===== src/rtl/job_seq_arbiter.sv =====
// job_seq_arbiter
// Merges the packed 64-bit sequence streams of NUM_LANES match-engine lanes
// into one ordered stream. A single lane is granted at a time and keeps the
// grant until it emits an end-of-job beat; a delimiter on that beat returns
// the grant to lane 0 so the next stream starts from the first lane.
module job_seq_arbiter #(
   parameter int NUM_LANES = 4,
   parameter int LANE_W    = $clog2(NUM_LANES)
) (
   input  logic                    clk,
   input  logic                    rst_n,
   input  logic [NUM_LANES-1:0]    input_valid,
   input  logic [64*NUM_LANES-1:0] input_seq,
   input  logic [NUM_LANES-1:0]    input_end_of_job,
   input  logic [NUM_LANES-1:0]    input_delim,
   output logic [NUM_LANES-1:0]    input_ready,
   output logic                    output_valid,
   output logic [63:0]             output_seq,
   output logic                    output_end_of_job,
   output logic                    output_delim,
   output logic [LANE_W-1:0]       output_lane,
   input  logic                    output_ready,
   output logic [31:0]             jobs_done
);

   logic [LANE_W-1:0] cur_lane_q, cur_lane_d;
   logic              out_valid_q;
   logic [63:0]       out_seq_q;
   logic              out_eoj_q;
   logic              out_delim_q;
   logic [LANE_W-1:0] out_lane_q;
   logic [31:0]       jobs_done_q, jobs_done_d;

   logic              load;
   logic              accept;
   logic [63:0]       sel_seq;
   logic              sel_eoj;
   logic              sel_delim;

   // Lane select, handshake and next-state for grant and job counter.
   // Ready only looks at the output register and the grant, never at any
   // lane's valid, so upstream can't form a combinational loop through us.
   always_comb begin
      load      = !out_valid_q || output_ready;
      sel_seq   = input_seq[{cur_lane_q, 6'b0} +: 64];
      sel_eoj   = input_end_of_job[cur_lane_q];
      // A delimiter without end-of-job carries no meaning and is dropped.
      sel_delim = input_delim[cur_lane_q] && sel_eoj;
      accept    = input_valid[cur_lane_q] && load;

      input_ready = '0;
      for (int i = 0; i < NUM_LANES; i++) begin
         input_ready[i] = load && (cur_lane_q == LANE_W'(i));
      end

      cur_lane_d  = cur_lane_q;
      jobs_done_d = jobs_done_q;
      if (accept && sel_eoj) begin
         // Power-of-two lane count: the natural wrap of the index is modulo NUM_LANES.
         cur_lane_d  = sel_delim ? '0 : cur_lane_q + LANE_W'(1);
         jobs_done_d = jobs_done_q + 32'd1;
      end
   end

   // Grant register: advances only on an accepted end-of-job beat.
   always_ff @(posedge clk or negedge rst_n) begin
      if (!rst_n) begin
         cur_lane_q <= '0;
      end else begin
         cur_lane_q <= cur_lane_d;
      end
   end

   // Completed-job counter; wraps naturally at 2^32.
   always_ff @(posedge clk or negedge rst_n) begin
      if (!rst_n) begin
         jobs_done_q <= '0;
      end else if (accept && sel_eoj) begin
         jobs_done_q <= jobs_done_d;
      end
   end

   // Output register: loads on accept, empties when drained with nothing new,
   // otherwise holds its contents while downstream stalls.
   always_ff @(posedge clk or negedge rst_n) begin
      if (!rst_n) begin
         out_valid_q <= 1'b0;
         out_seq_q   <= '0;
         out_eoj_q   <= 1'b0;
         out_delim_q <= 1'b0;
         out_lane_q  <= '0;
      end else if (accept) begin
         out_valid_q <= 1'b1;
         out_seq_q   <= sel_seq;
         out_eoj_q   <= sel_eoj;
         out_delim_q <= sel_delim;
         out_lane_q  <= cur_lane_q;
      end else if (output_ready) begin
         out_valid_q <= 1'b0;
      end
   end

   assign output_valid      = out_valid_q;
   assign output_seq        = out_seq_q;
   assign output_end_of_job = out_eoj_q;
   assign output_delim      = out_delim_q;
   assign output_lane       = out_lane_q;
   assign jobs_done         = jobs_done_q;

endmodule

===== config.mk =====
export PLATFORM = asap7
export DESIGN_NAME = job_seq_arbiter
export DESIGN_NICKNAME = d
export VERILOG_FILES = /design/src/rtl/job_seq_arbiter.sv
export SDC_FILE = /design/constraint.sdc
export NUM_CORES = 1
export LEC_CHECK = 0
export ABC_AREA = 1
export BUFFER_PORTS_ARGS = -buffer_cell BUFx2_ASAP7_75t_R
export CORE_AREA = 1 1 16.2 16.4
export CORNER = TC
export CTS_CLUSTER_DIAMETER = 5
export DETAILED_ROUTE_END_ITERATION = 10
export DIE_AREA = 0 0 17.2 17.4
export PLACE_DENSITY = 0.87
export SETUP_SLACK_MARGIN = 5.0
export SLEW_MARGIN = 20
export SYNTH_ARGS = -nofsm -noshare
export SYNTH_HDL_FRONTEND = slang
export SYNTH_SLANG_ARGS = --single-unit

===== constraint.sdc =====
# times in ps, capacitances in fF
create_clock -name clk -period 355 [get_ports clk]
set_input_delay 71 -clock clk [delete_from_list [all_inputs] [get_ports clk]]
set_output_delay 71 -clock clk [all_outputs]
set_load 1 [all_outputs]

# --- After elaboration in Yosys (flattened, before gate mapping) ---
# Cells that the tools add are included.
op_classes:
  n_reduce_logical: 11
  mux: 9
  eq_ne: 3
  add_sub_neg: 2
  n_shift: 1
  n_lt_le_gt_ge: 1
ops:
  columns: ["op", "n"]
  rows:
  - ["$shiftx 256x9->64", 1]
  - ["$add 32x1->32 const B", 1]
  - ["$logic_and 1x1->1", 7]
  - ["$bmux 1 s2", 3]
  - ["$mux 1", 5]
  - ["$eq 2x2->1 const B", 2]
  - ["$lt 2x3->1 const B", 1]
  - ["$add 2x1->2 const B", 1]
  - ["$eq 2x1->1 const B", 1]
  - ["$logic_not 2->1", 1]
  - ["$mux 2", 1]
  - ["$reduce_bool 2->1", 1]
  - ["$logic_not 1->1", 1]
  - ["$logic_or 1x1->1", 1]
totals:
  wordCells: 34
  out_inout_bits: 105
  ff_bits: 103
  inputBits: 271

# --- Longest topological paths before layout ---
# Gate-level depths: netlist of the first run.
logic_depth:
  ltp_word: 4
  ltp_mapped: 9
  ltp_nobuf: 8

# --- Worst setup path before layout of the first run ---
# OpenSTA, ideal clock, no wires.
synth_timing:
  kind: "register -> register"
  start: "register cur_lane_q[0]"
  end: "register jobs_done_q[0], in the netlist jobs_done[0]"
  setup_slack_ps: 65.0
  path_stages_with_launch: 9
  path_buffers: 2
  arrival_ps: 271.1
  setup_time_ps: 18.9
  synth_period_minus_slack_ps: 290.0
  required_time_ps: 336.1
  path_cell_list: "DFFASRHQNx1 -> INVx3 -> NAND2x1 -> AOI21x1 -> OAI21x1 -> NOR2x1 -> BUFx6f -> BUFx6f -> XOR2x2"
synth_between:
  elab_chain_len: 4
  word_cells_on_any_way: 6
  classes_between: "mux: 4; reduce/logical: 2"
synth_rtl:
  columns: ["item", "line_no", "source"]
  rows:
  - ["from (decl)", "26", "logic [LANE_W-1:0] cur_lane_q, cur_lane_d;"]
  - ["from (signal assigned)", "70", "cur_lane_q <= cur_lane_d;"]
  - ["$bmux 1 s2", "49", "accept = input_valid[cur_lane_q] && load;"]
  - ["$mux 1 (implied by the code)", "49", null]
  - ["$logic_and 1x1->1", "49", null]
  - ["$logic_and 1x1->1 (*)", "58, 78", null]
  - ["to (signal assigned)", "79", "jobs_done_q <= jobs_done_d;"]
  - ["to (decl)", "32", "logic [31:0] jobs_done_q, jobs_done_d;"]
# Mark *: on every way between the ends. The rest lies on a longest branch, timed or not. The select of a mux whose other input is x is not followed.
# A chain may end at the register's enable or synchronous reset.

# --- Final worst setup path of the first run ---
layout_timing:
  start: "register cur_lane_q[0]"
  end: "output input_ready[1]"
layout_between:
  elab_chain_len: 2
layout_rtl:
  columns: ["item", "line_no", "source"]
  rows:
  - ["$eq 2x1->1", "53", "input_ready[i] = load && (cur_lane_q == LANE_W'(i));"]
  - ["$logic_and 1x1->1", "53", null]
  - ["to (decl)", "16", "output logic [NUM_LANES-1:0] input_ready,"]
# Every way passes these cells.

==> qor.txt, run 1 <==
Post-Syn Area per Cell -> 0.117 sq um
number of instances in the synthesized netlist -> 969
Netlist cell types -> 28
Sinks on Clock Net -> 103
Net Switching -> 1.04 mW
post-route clock skew -> 5.42 ps
data arrival time at the worst-slack endpoint -> 271 ps
Clock H-tree levels -> 3
maximum root-to-sink buffer count -> 2
area occupied by multi-input gates -> 63.3 sq um
routed wire length per instance -> 2.16 um
count of endpoints failing hold in the final timing report -> 0
Int Pwr -> 1.32 mW
clock tree from TritonCTS -> built
Area Overhead vs Synth -> 30.2%
count of final setup violators -> 0
gpl congestion -> 0.626
Top Ports -> 376
Final TNS setup -> 0 ps
Final ANT Viol Nets -> 0
detailed-router iteration count before antenna repair -> 4
Filler Cell Count -> 1349
portion of total power attributed to sequential cells -> 0.267
GRT Overall Usage -> 0.130
cell area after technology mapping -> 113 sq um
Root Driver -> BUFx4
total of warnings raised by yosys -> 1
DR vias/cell -> 6.78
ANT cells -> 0
IO Port Bufs -> 375
power density relative to cell area -> 16000 nW/um^2
total cell area at the placement stage -> 145 sq um
Max-Cap Viols -> 0
final number of max-transition violations -> 0
worst-case headroom to the max-slew limit -> 0.485
GRT Residual Overflow -> 0
post-detailed-route DRC marker count -> 0
time the final worst path needs with I/O delays and setup -> 342 ps
FF+latch area -> 39.0 sq um
worst skew pair latency -> 68 ps
Yosys top cell by area -> DFFASRHQNx1
type of the most critical hold path -> in2async
unrepaired setup endpoints after global routing -> yes
width of the chip -> 17.2 um
Max Fanout on Critical Path -> 27
P_leak -> 114 nW
measured slew at the worst slew-check pin -> 165 ps
final HPWL from detailed placement -> 2660 um
share of layout cells above drive strength 1 -> 0.371
flip-flop and latch count after synthesis -> 103
run status -> finished clean
area of the core -> 229 sq um
clock group share of total power -> 0.088
height of the chip -> 17.4 um
top-area cell type share of the netlist area -> 0.344
global-route wire length before repair -> 4990 um
data required time of the critical path -> 284 ps
VDD IR-drop max -> 6.70 mV
maximum number of pins on one net before global-route repair -> 59
startpoint kind of the worst setup timing path -> flip-flop
final period utilization -> 0.962
full die area -> 299 sq um
Clk pin slew, worst setup/hold paths -> 30 ps
starting density of the core -> 0.495
sequential-to-total area share from yosys stat -> 0.344
DRT Wirelength -> 3300 um
final instance area -> 148 sq um
leading post-synthesis cells by cell area -> DFFASRHQNx1 (34%), AND3x1 (15%), NOR2x1 (10%), NAND2x1 (5.9%), OR4x1 (5.8%)
iteration-0 DRC count of the detailed router -> 245
# rows -> 56
Critical Path End Type -> output pin
Worst Reg2Reg Path Length in Cells -> 8
via count of the first global-routing pass -> 9822
portion of total power attributed to combinational logic -> 0.644
total via count after detailed routing -> 10.4k
Setup Crit Path Kind -> reg2out
cts bufs inserted -> 9
Fmax achieved -> 2930 MHz
net count reported at finish -> 1685
Net Sw Frac -> 0.440
[flip-flops by register name (all words and copies together) (netlist names)]
register / cells
output_seq: 64
output_end_of_job: 1
cur_lane_q: 2
output_valid: 1
jobs_done: 32
output_delim: 1
output_lane: 2
[placed cells by master (no fill, tap or decap), types with 3 or more instances in the layout]
cell type / netlist / routed
AO21x1: 69 / 69
DFFASRHQNx1: 103 / 103
OAI21x1: 11 / 11
BUFx3: 7 / 19
NAND2x2: 3 / 3
BUFx2: 55 / 374
XOR2x2: 24 / 24
BUFx6f: 8 / 7
AND2x2: 69 / 69
OR4x1: 64 / 64
BUFx4: 0 / 9
AND3x1: 198 / 198
INVx1: 115 / 115
NAND2x1: 77 / 77
TIEHIx1: 1 / 103
BUFx10: 0 / 4
AOI21x1: 12 / 12
NOR2x2: 2 / 3
NOR2x1: 135 / 134
[final timing paths]
kind | start | to | slack (ps)
max reg2reg | cur_lane_q[0] | jobs_done[18] | 28
max in group asynchronous | rst_n | output_seq[19] | 226
min reg2reg | jobs_done[6] | jobs_done[6] | 64
max | cur_lane_q[0] | input_ready[1] | 13
min in group clk | output_ready | output_valid | 45
min | rst_n | output_seq[17] | 14
[kinds of logic (layout without fill, tap and decap cells)]
| kind of cell | count (synthesis) | count (layout) | share of synthesized area |
|---|---|---|---|
| AOI/OAI and AO/OA | 95 | 95 | 0.0803 |
| xor gates and xnor gates | 24 | 24 | 0.0339 |
| buffers and inverters | 189 | 537 | 0.0980 |
| other | 1 | 103 | 0.000385 |
| DFF | 103 | 103 | 0.344 |
| and+or+nand+nor | 557 | 557 | 0.443 |
[per-layer routing]
metal,wire length [um],vias to the layer above,share of wire,global-route usage
M4,476,248,0.14,0.0659
M1,-,3936,-,-
M6,1,2,0.00030,0
M5,242,4,0.073,0.0598
M2,1040,5287,0.32,0.262
M7,0,-,0,0
M3,1540,910,0.47,0.255
[layout make-up]
type / instances / share of cell area
multi-input cells: 676 / 0.429
flip-flops and latches: 103 / 0.264
repair buffers: 403 / 0.206
inverters: 118 / 0.0353
tie cells: 103 / 0.0305
well taps: 112 / 0.0221
clock buffers: 13 / 0.0113
clock inverters: 3 / 0.00178
[stage by stage]
stage                     worst slack, ps  utilization  hold WS (ps)  std cells  total power [mW]
after floorplan                      65.0            -          49.8       1071              1.84
after global placement               36.8        0.633          65.5       1509              2.12
after detailed placement             32.4        0.633          65.9       1509              2.14
after CTS                            4.27        0.642          18.4       1527              2.35
after global routing                 2.42        0.644          10.1       1531              2.45
final                                13.5        0.644          14.3       1531              2.36
[cells in the mapped netlist]
library cell	number
TIEHIx1	1
NAND2x1	77
INVx2	2
XOR2x2	24
AOI21x1	12
AO21x1	69
BUFx2	55
NAND2x2	3
NAND3x1	2
BUFx3	7
NOR2x2	2
NOR2x1	135
OR4x1	64
DFFASRHQNx1	103
AOI22x1	1
AND2x4	1
AO22x2	1
INVx1	115
OA21x2	1
AND3x1	198
OR2x2	2
OAI21x1	11
AND2x2	69
OR3x1	2
NOR3x1	2
BUFx6f	8
INVx3	1
BUFx4f	1
[power groups by stage]
stage	Sequential, mW	Clock, mW	Combinational (mW)
after floorplan	0.622	0	1.22
after global placement	0.642	0	1.48
after detailed placement	0.644	0	1.50
after CTS	0.632	0.211	1.51
after global routing	0.640	0.220	1.59
final	0.632	0.209	1.52
[critical path, cell delays in order (launching register included)]
cell and delay (ps):
DFFASRHQNx1 76, INVx3 22, BUFx4f 40, AND3x1 35, BUFx2 22
[timing repair]
item                                    in CTS  in global routing
cloned                                       0                  0
pin swaps                                    0                  1
hold buffers                                 0                  0
gates resized for setup                      1                  2
endpoints found under the setup margin       4                  3
setup buffers                                2                  4
(Power assumes the default switching activity.)
==> run 2, diff against run 1 <==
- PLACE_DENSITY: 0.87 -> 0.88
==> qor.txt, run 2 (synthesized netlist as in run 1, its figures left out) <==
run status -> finished with violations
violations in the final reports -> setup timing
startpoint kind of the worst setup timing path -> flip-flop
# rows -> 56 (unchanged)
highest-count cells in the layout ignoring fill and taps -> BUFx2 (374), AND3x1 (198), NOR2x1 (123), INVx1 (115)
unrepaired setup endpoints after global routing -> yes
GRT Residual Overflow -> 0 (unchanged)
data required time of the critical path -> 406 ps (+122 ps)
net count reported at finish -> 1699 (+0.83%)
Area Overhead vs Synth -> 33.1%
worst-case headroom to the max-slew limit -> 0.335 (-0.150)
power density relative to cell area -> 16500 nW/um^2 (+3.3%)
DRT Wirelength -> 3500 um (+5.9%)
post-detailed-route DRC marker count -> 0 (unchanged)
final number of max-transition violations -> 0 (unchanged)
maximum number of pins on one net before global-route repair -> 131 (+120%)
Filler Cell Count -> 1238 (-8.2%)
Int Pwr -> 1.40 mW (+6.2%)
detailed-router iteration count before antenna repair -> 4 (unchanged)
type of the most critical hold path -> in2async
setup slack after layout -> -0.903 ps (-14.4 ps)
number of flip-flops in the largest register -> 64 (unchanged)
data arrival time at the worst-slack endpoint -> 407 ps (+136 ps)
final instance area -> 151 sq um (+2.2%)
final period utilization -> 1.00 (+0.0406)
full die area -> 299 sq um (unchanged)
height of the chip -> 17.4 um (unchanged)
portion of total power attributed to sequential cells -> 0.257 (-0.010)
final HPWL from detailed placement -> 2660 um (about the same)
total cell area at the placement stage -> 145 sq um (about the same)
IO Port Bufs -> 375 (unchanged)
Net Switching -> 1.09 mW (+4.9%)
post-route clock skew -> 5.99 ps (+0.575 ps)
area occupied by multi-input gates -> 64.1 sq um (+1.2%)
width of the chip -> 17.2 um (unchanged)
time the final worst path needs with I/O delays and setup -> 356 ps (+14.4 ps)
count of endpoints failing hold in the final timing report -> 0 (unchanged)
area of the core -> 229 sq um (unchanged)
Root Driver -> BUFx4
FF+latch area -> 39.0 sq um (unchanged)
via count of the first global-routing pass -> 10.0k (+2.0%)
global-route wire length before repair -> 5080 um (+1.7%)
clock tree from TritonCTS -> built
measured slew at the worst slew-check pin -> 213 ps (+48.1 ps)
routed wire length per instance -> 2.26 um (+5.0%)
Final TNS setup -> -1.28 ps (-1.28 ps)
count of final setup violators -> 4 (+4)
GRT Overall Usage -> 0.133 (+0.00290)
P_leak -> 119 nW (+4.4%)
hold buffers post-CTS -> 0 (unchanged)
commonest non-fill, non-tap cell in the layout -> BUFx2
starting density of the core -> 0.495 (unchanged)
ANT cells -> 0 (unchanged)
Sinks on Clock Net -> 103 (unchanged)
cts bufs inserted -> 9 (unchanged)
Max-Cap Viols -> 0 (unchanged)
Net Sw Frac -> 0.437 (-0.00289)
iteration-0 DRC count of the detailed router -> 309 (+26%)
Setup Crit Path Kind -> reg2reg
Final ANT Viol Nets -> 0 (unchanged)
share of layout cells above drive strength 1 -> 0.386 (+0.0152)
DR vias/cell -> 6.92 (+2.1%)
Max Fanout on Critical Path -> 55 (+100%)
Clk pin slew, worst setup/hold paths -> 30 ps (about the same)
WHS -> 17.9 ps (+3.60 ps)
portion of total power attributed to combinational logic -> 0.664 (+0.020)
Fmax achieved -> 2810 MHz (-4.0%)
gpl congestion -> 0.636 (+1.7%)
Top Ports -> 376 (unchanged)
maximum root-to-sink buffer count -> 2 (unchanged)
total power after layout -> 2.50 mW (+5.6%)
VDD IR-drop max -> 6.56 mV (-2.2%)
total via count after detailed routing -> 10.7k (+3.0%)
worst skew pair latency -> 68 ps (about the same)
Critical Path End Type -> flip-flop
clock group share of total power -> 0.080 (-0.008)
internal reg-to-reg setup slack -> -0.9 ps (-29 ps)
Clock H-tree levels -> 3 (unchanged)
run 2: metal layers:
| layer | GRT usage | up-vias | routed length [um] |
|---|---|---|---|
| M4 | 0.0726 | 243 | 557 |
| M7 | 0 | - | 0 |
| M1 | - | 3964 | - |
| M2 | 0.267 | 5464 | 1060 |
| M3 | 0.249 | 1028 | 1590 |
| M5 | 0.0720 | 0 | 294 |
| M6 | 0 | 0 | 0 |
run 2: critical path, cell delays in order, from the launching register on:
cell,delay [ps]
DFFASRHQNx1,77
BUFx12,38
NAND2x2,13
INVx1,10
OAI21x1,14
AOI21x1,27
BUFx24,37
BUFx24,28
NOR2x1,24
AO21x1,21
run 2: worst paths after layout:
kind | start | to | cells after the start
min in group clk | output_ready | output_valid | 3
worst max-delay path | cur_lane_q[0] | output_seq[27] | 9
worst min register to register | jobs_done[6] | jobs_done[6] | 1
max in group asynchronous | rst_n | output_seq[35] | 2
worst min-delay path | rst_n | output_seq[20] | 2
worst max register to register | cur_lane_q[0] | output_seq[27] | 9
run 2: power groups by stage:
stage	sequential, mW	combinational, mW	clock [mW]
2_1_floorplan	0.622	1.22	0
3_3_place_gp	0.641	1.48	0
3_5_place_dp	0.641	1.50	0
4_1_cts	0.634	1.52	0.200
5_1_grt	0.648	1.72	0.209
6_report	0.641	1.66	0.199
run 2: repair_timing:
item / CTS / global route
resized for setup: 2 / 18
cloned: 1 / 5
setup endpoints to repair: 3 / 59
pin swaps: 0 / 6
setup buffers: 1 / 15
run 2: per-stage QoR:
| stage | util | cells | setup WS, ps |
|---|---|---|---|
| after floorplan | - | 1071 | 65.0 |
| after global placement | 0.633 | 1506 | 23.6 |
| after detailed placement | 0.633 | 1506 | 20.6 |
| after CTS | 0.642 | 1524 | 7.88 |
| after global routing | 0.658 | 1545 | -6.57 |
| final | 0.658 | 1545 | -0.903 |
run 2: layout make-up:
| class | count | share of cell area |
|---|---|---|
| Multi-Input combinational cell | 676 | 0.424 |
| Sequential cell | 103 | 0.258 |
| Timing Repair Buffer | 417 | 0.220 |
| Inverter | 118 | 0.0345 |
| Tie cell | 103 | 0.0298 |
| Tap cell | 112 | 0.0216 |
| Clock buffer | 12 | 0.00975 |
| Clock inverter | 4 | 0.00212 |
==> run 3, diff against run 2 <==
==> constraint.sdc (replaced) <==
# times in ps, capacitances in fF
create_clock -name clk -period 355 [get_ports clk]
set_input_delay 106.5 -clock clk [delete_from_list [all_inputs] [get_ports clk]]
set_output_delay 106.5 -clock clk [all_outputs]
set_load 1 [all_outputs]
==> qor.txt, run 3 (synthesized netlist as in run 1, its figures left out) <==
run status -> finished clean
Root Driver -> BUFx4
data required time of the critical path -> 418 ps (+12 ps)
total via count after detailed routing -> 10.6k (-0.52%)
Final TNS setup -> 0 ps (+1.28 ps)
maximum number of pins on one net before global-route repair -> 77 (-41%)
Fmax achieved -> 2820 MHz (+0.53%)
maximum root-to-sink buffer count -> 2 (unchanged)
VDD IR-drop max -> 5.69 mV (-13%)
DRT Wirelength -> 3520 um (+0.51%)
time the final worst path needs with I/O delays and setup -> 354 ps (-1.88 ps)
data arrival time at the worst-slack endpoint -> 417 ps (+10 ps)
Post-Place Setup Slack -> 16.2 ps (-4.46 ps)
standard cell with the maximum stage delay on the critical path -> DFFASRHQNx1
global-route wire length before repair -> 5250 um (+3.4%)
uppermost signal routing layer after detailed routing -> M5
Critical Path End Type -> flip-flop
detailed-router iteration count before antenna repair -> 4 (unchanged)
post-route clock skew -> 5.95 ps (-0.0468 ps)
area of the core -> 229 sq um (unchanged)
IO Port Bufs -> 375 (unchanged)
number of flip-flops in the largest register -> 64 (unchanged)
highest-count cells in the layout ignoring fill and taps -> BUFx2 (372), AND3x1 (197), NOR2x1 (133), INVx1 (114)
routed length on M4 -> 623 um (+12%)
post-layout utilization of the core -> 0.661 (+0.00203)
type of the most critical hold path -> in2async
GRT Overall Usage -> 0.138 (+0.00511)
Max Fanout on Critical Path -> 76 (+38%)
worst-case headroom to the max-slew limit -> 0.572 (+0.238)
unrepaired setup endpoints after global routing -> yes
final period utilization -> 0.997 (-0.00531)
GRT Residual Overflow -> 0 (unchanged)
DR vias/cell -> 6.81 (-1.7%)
Clk pin slew, worst setup/hold paths -> 30 ps (about the same)
height of the chip -> 17.4 um (unchanged)
P_leak -> 120 nW (+1.1%)
net count reported at finish -> 1717 (+1.1%)
worst skew pair latency -> 68 ps (about the same)
setup slack after layout -> 0.981 ps (+1.88 ps)
Setup Crit Path Kind -> reg2reg
via count of the first global-routing pass -> 10.2k (+2.1%)
measured slew at the worst slew-check pin -> 137 ps (-76.1 ps)
count of endpoints failing hold in the final timing report -> 0 (unchanged)
Clock H-tree levels -> 3 (unchanged)
internal reg-to-reg setup slack -> 1 ps (+2 ps)
iteration-0 DRC count of the detailed router -> 204 (-34%)
Sinks on Clock Net -> 103 (unchanged)
Area Overhead vs Synth -> 33.5%
cts bufs inserted -> 9 (unchanged)
Filler Cell Count -> 1231 (-0.57%)
starting density of the core -> 0.495 (unchanged)
# rows -> 56 (unchanged)
post-detailed-route DRC marker count -> 0 (unchanged)
Max-Cap Viols -> 0 (unchanged)
list of cells traversed by the critical path -> BUFx3, BUFx3, BUFx3, INVx2, OAI21x1, AOI21x1, BUFx12, NOR2x1, AO21x1
Final ANT Viol Nets -> 0 (unchanged)
gpl congestion -> 0.640 (+0.49%)
commonest non-fill, non-tap cell in the layout -> BUFx2
M2 layer wirelength in the final routing -> 1030 um (-2.5%)
final HPWL from detailed placement -> 2750 um (+3.3%)
routed wire length per instance -> 2.25 um (-0.64%)
width of the chip -> 17.2 um (unchanged)
count of final setup violators -> 0 (-4)
ANT cells -> 0 (unchanged)
share of layout cells above drive strength 1 -> 0.387 (+0.000726)
clock tree from TritonCTS -> built
WL M3 -> 1580 um (-0.44%)
Top Ports -> 376 (unchanged)
full die area -> 299 sq um (unchanged)
startpoint kind of the worst setup timing path -> flip-flop
cell with the most instances on the worst path -> BUFx3
power density relative to cell area -> 16300 nW/um^2 (-1.4%)
final number of max-transition violations -> 0 (unchanged)
delay of the slowest critical-path stage -> 83 ps (+5 ps)
hold buffers post-CTS -> 0 (unchanged)
Worst Reg2Reg Path Length in Cells -> 9 (unchanged)
run 3: area by class of cell:
type | count | area (sq um) | share of cell area
Clock buffer | 12 | 1.34 | 0.00885
Clock inverter | 4 | 0.350 | 0.00231
Inverter | 118 | 5.26 | 0.0347
Multi-Input combinational cell | 676 | 63.7 | 0.421
Sequential cell | 103 | 39.0 | 0.258
Tap cell | 112 | 3.27 | 0.0216
Tie cell | 103 | 4.51 | 0.0297
Timing Repair Buffer | 435 | 34.0 | 0.225
run 3: power breakdown:
part / leakage [nW] / internal [mW] / switching [mW]
Clock: 2.03 / 0.0735 / 0.119
Combinational: 100 / 0.795 / 0.846
Sequential: 17.9 / 0.517 / 0.118
run 3: path summary, 6_finish.rpt:
| kind | from | end |
|---|---|---|
| max in group asynchronous | rst_n | output_seq[27] |
| worst max-delay path | cur_lane_q[1] | output_seq[23] |
| worst min-delay path | rst_n | output_seq[17] |
| min in group clk | jobs_done[6] | jobs_done[6] |
| worst max register to register | cur_lane_q[1] | output_seq[23] |
| worst min register to register | jobs_done[6] | jobs_done[6] |
run 3: critical path: cells and delay by family, from the launching register on:
family / cells / cell delay (ps)
AO/OA/AOI/OAI: 3 / 73
flip-flops: 1 / 83
AND/OR/NAND/NOR: 1 / 24
buffers and inverters: 5 / 133
run 3: what timing repair did:
action,in CTS,in global routing
setup buffers,14,12
pin swaps,1,6
hold endpoints to repair,0,0
setup endpoints to repair,4,38
cloned,4,1
resized for setup,13,15
run 3: stage by stage:
step / instances / hold slack, ps / power, mW / area [sq um]
after global routing: 1563 / 46.3 / 2.55 / 152
after CTS: 1550 / 47.4 / 2.41 / 150
after global placement: 1516 / 64.9 / 2.14 / 146
final: 1563 / 46.9 / 2.47 / 152
after floorplan: 1071 / 61.6 / 1.84 / 118
after detailed placement: 1516 / 66.1 / 2.16 / 146
run 3: layer usage:
metal / global-route usage / vias to the layer above
M6: 0 / 0
M2: 0.276 / 5427
M5: 0.0682 / 0
M1: - / 4000
M3: 0.262 / 980
M4: 0.0792 / 236
M7: 0 / -
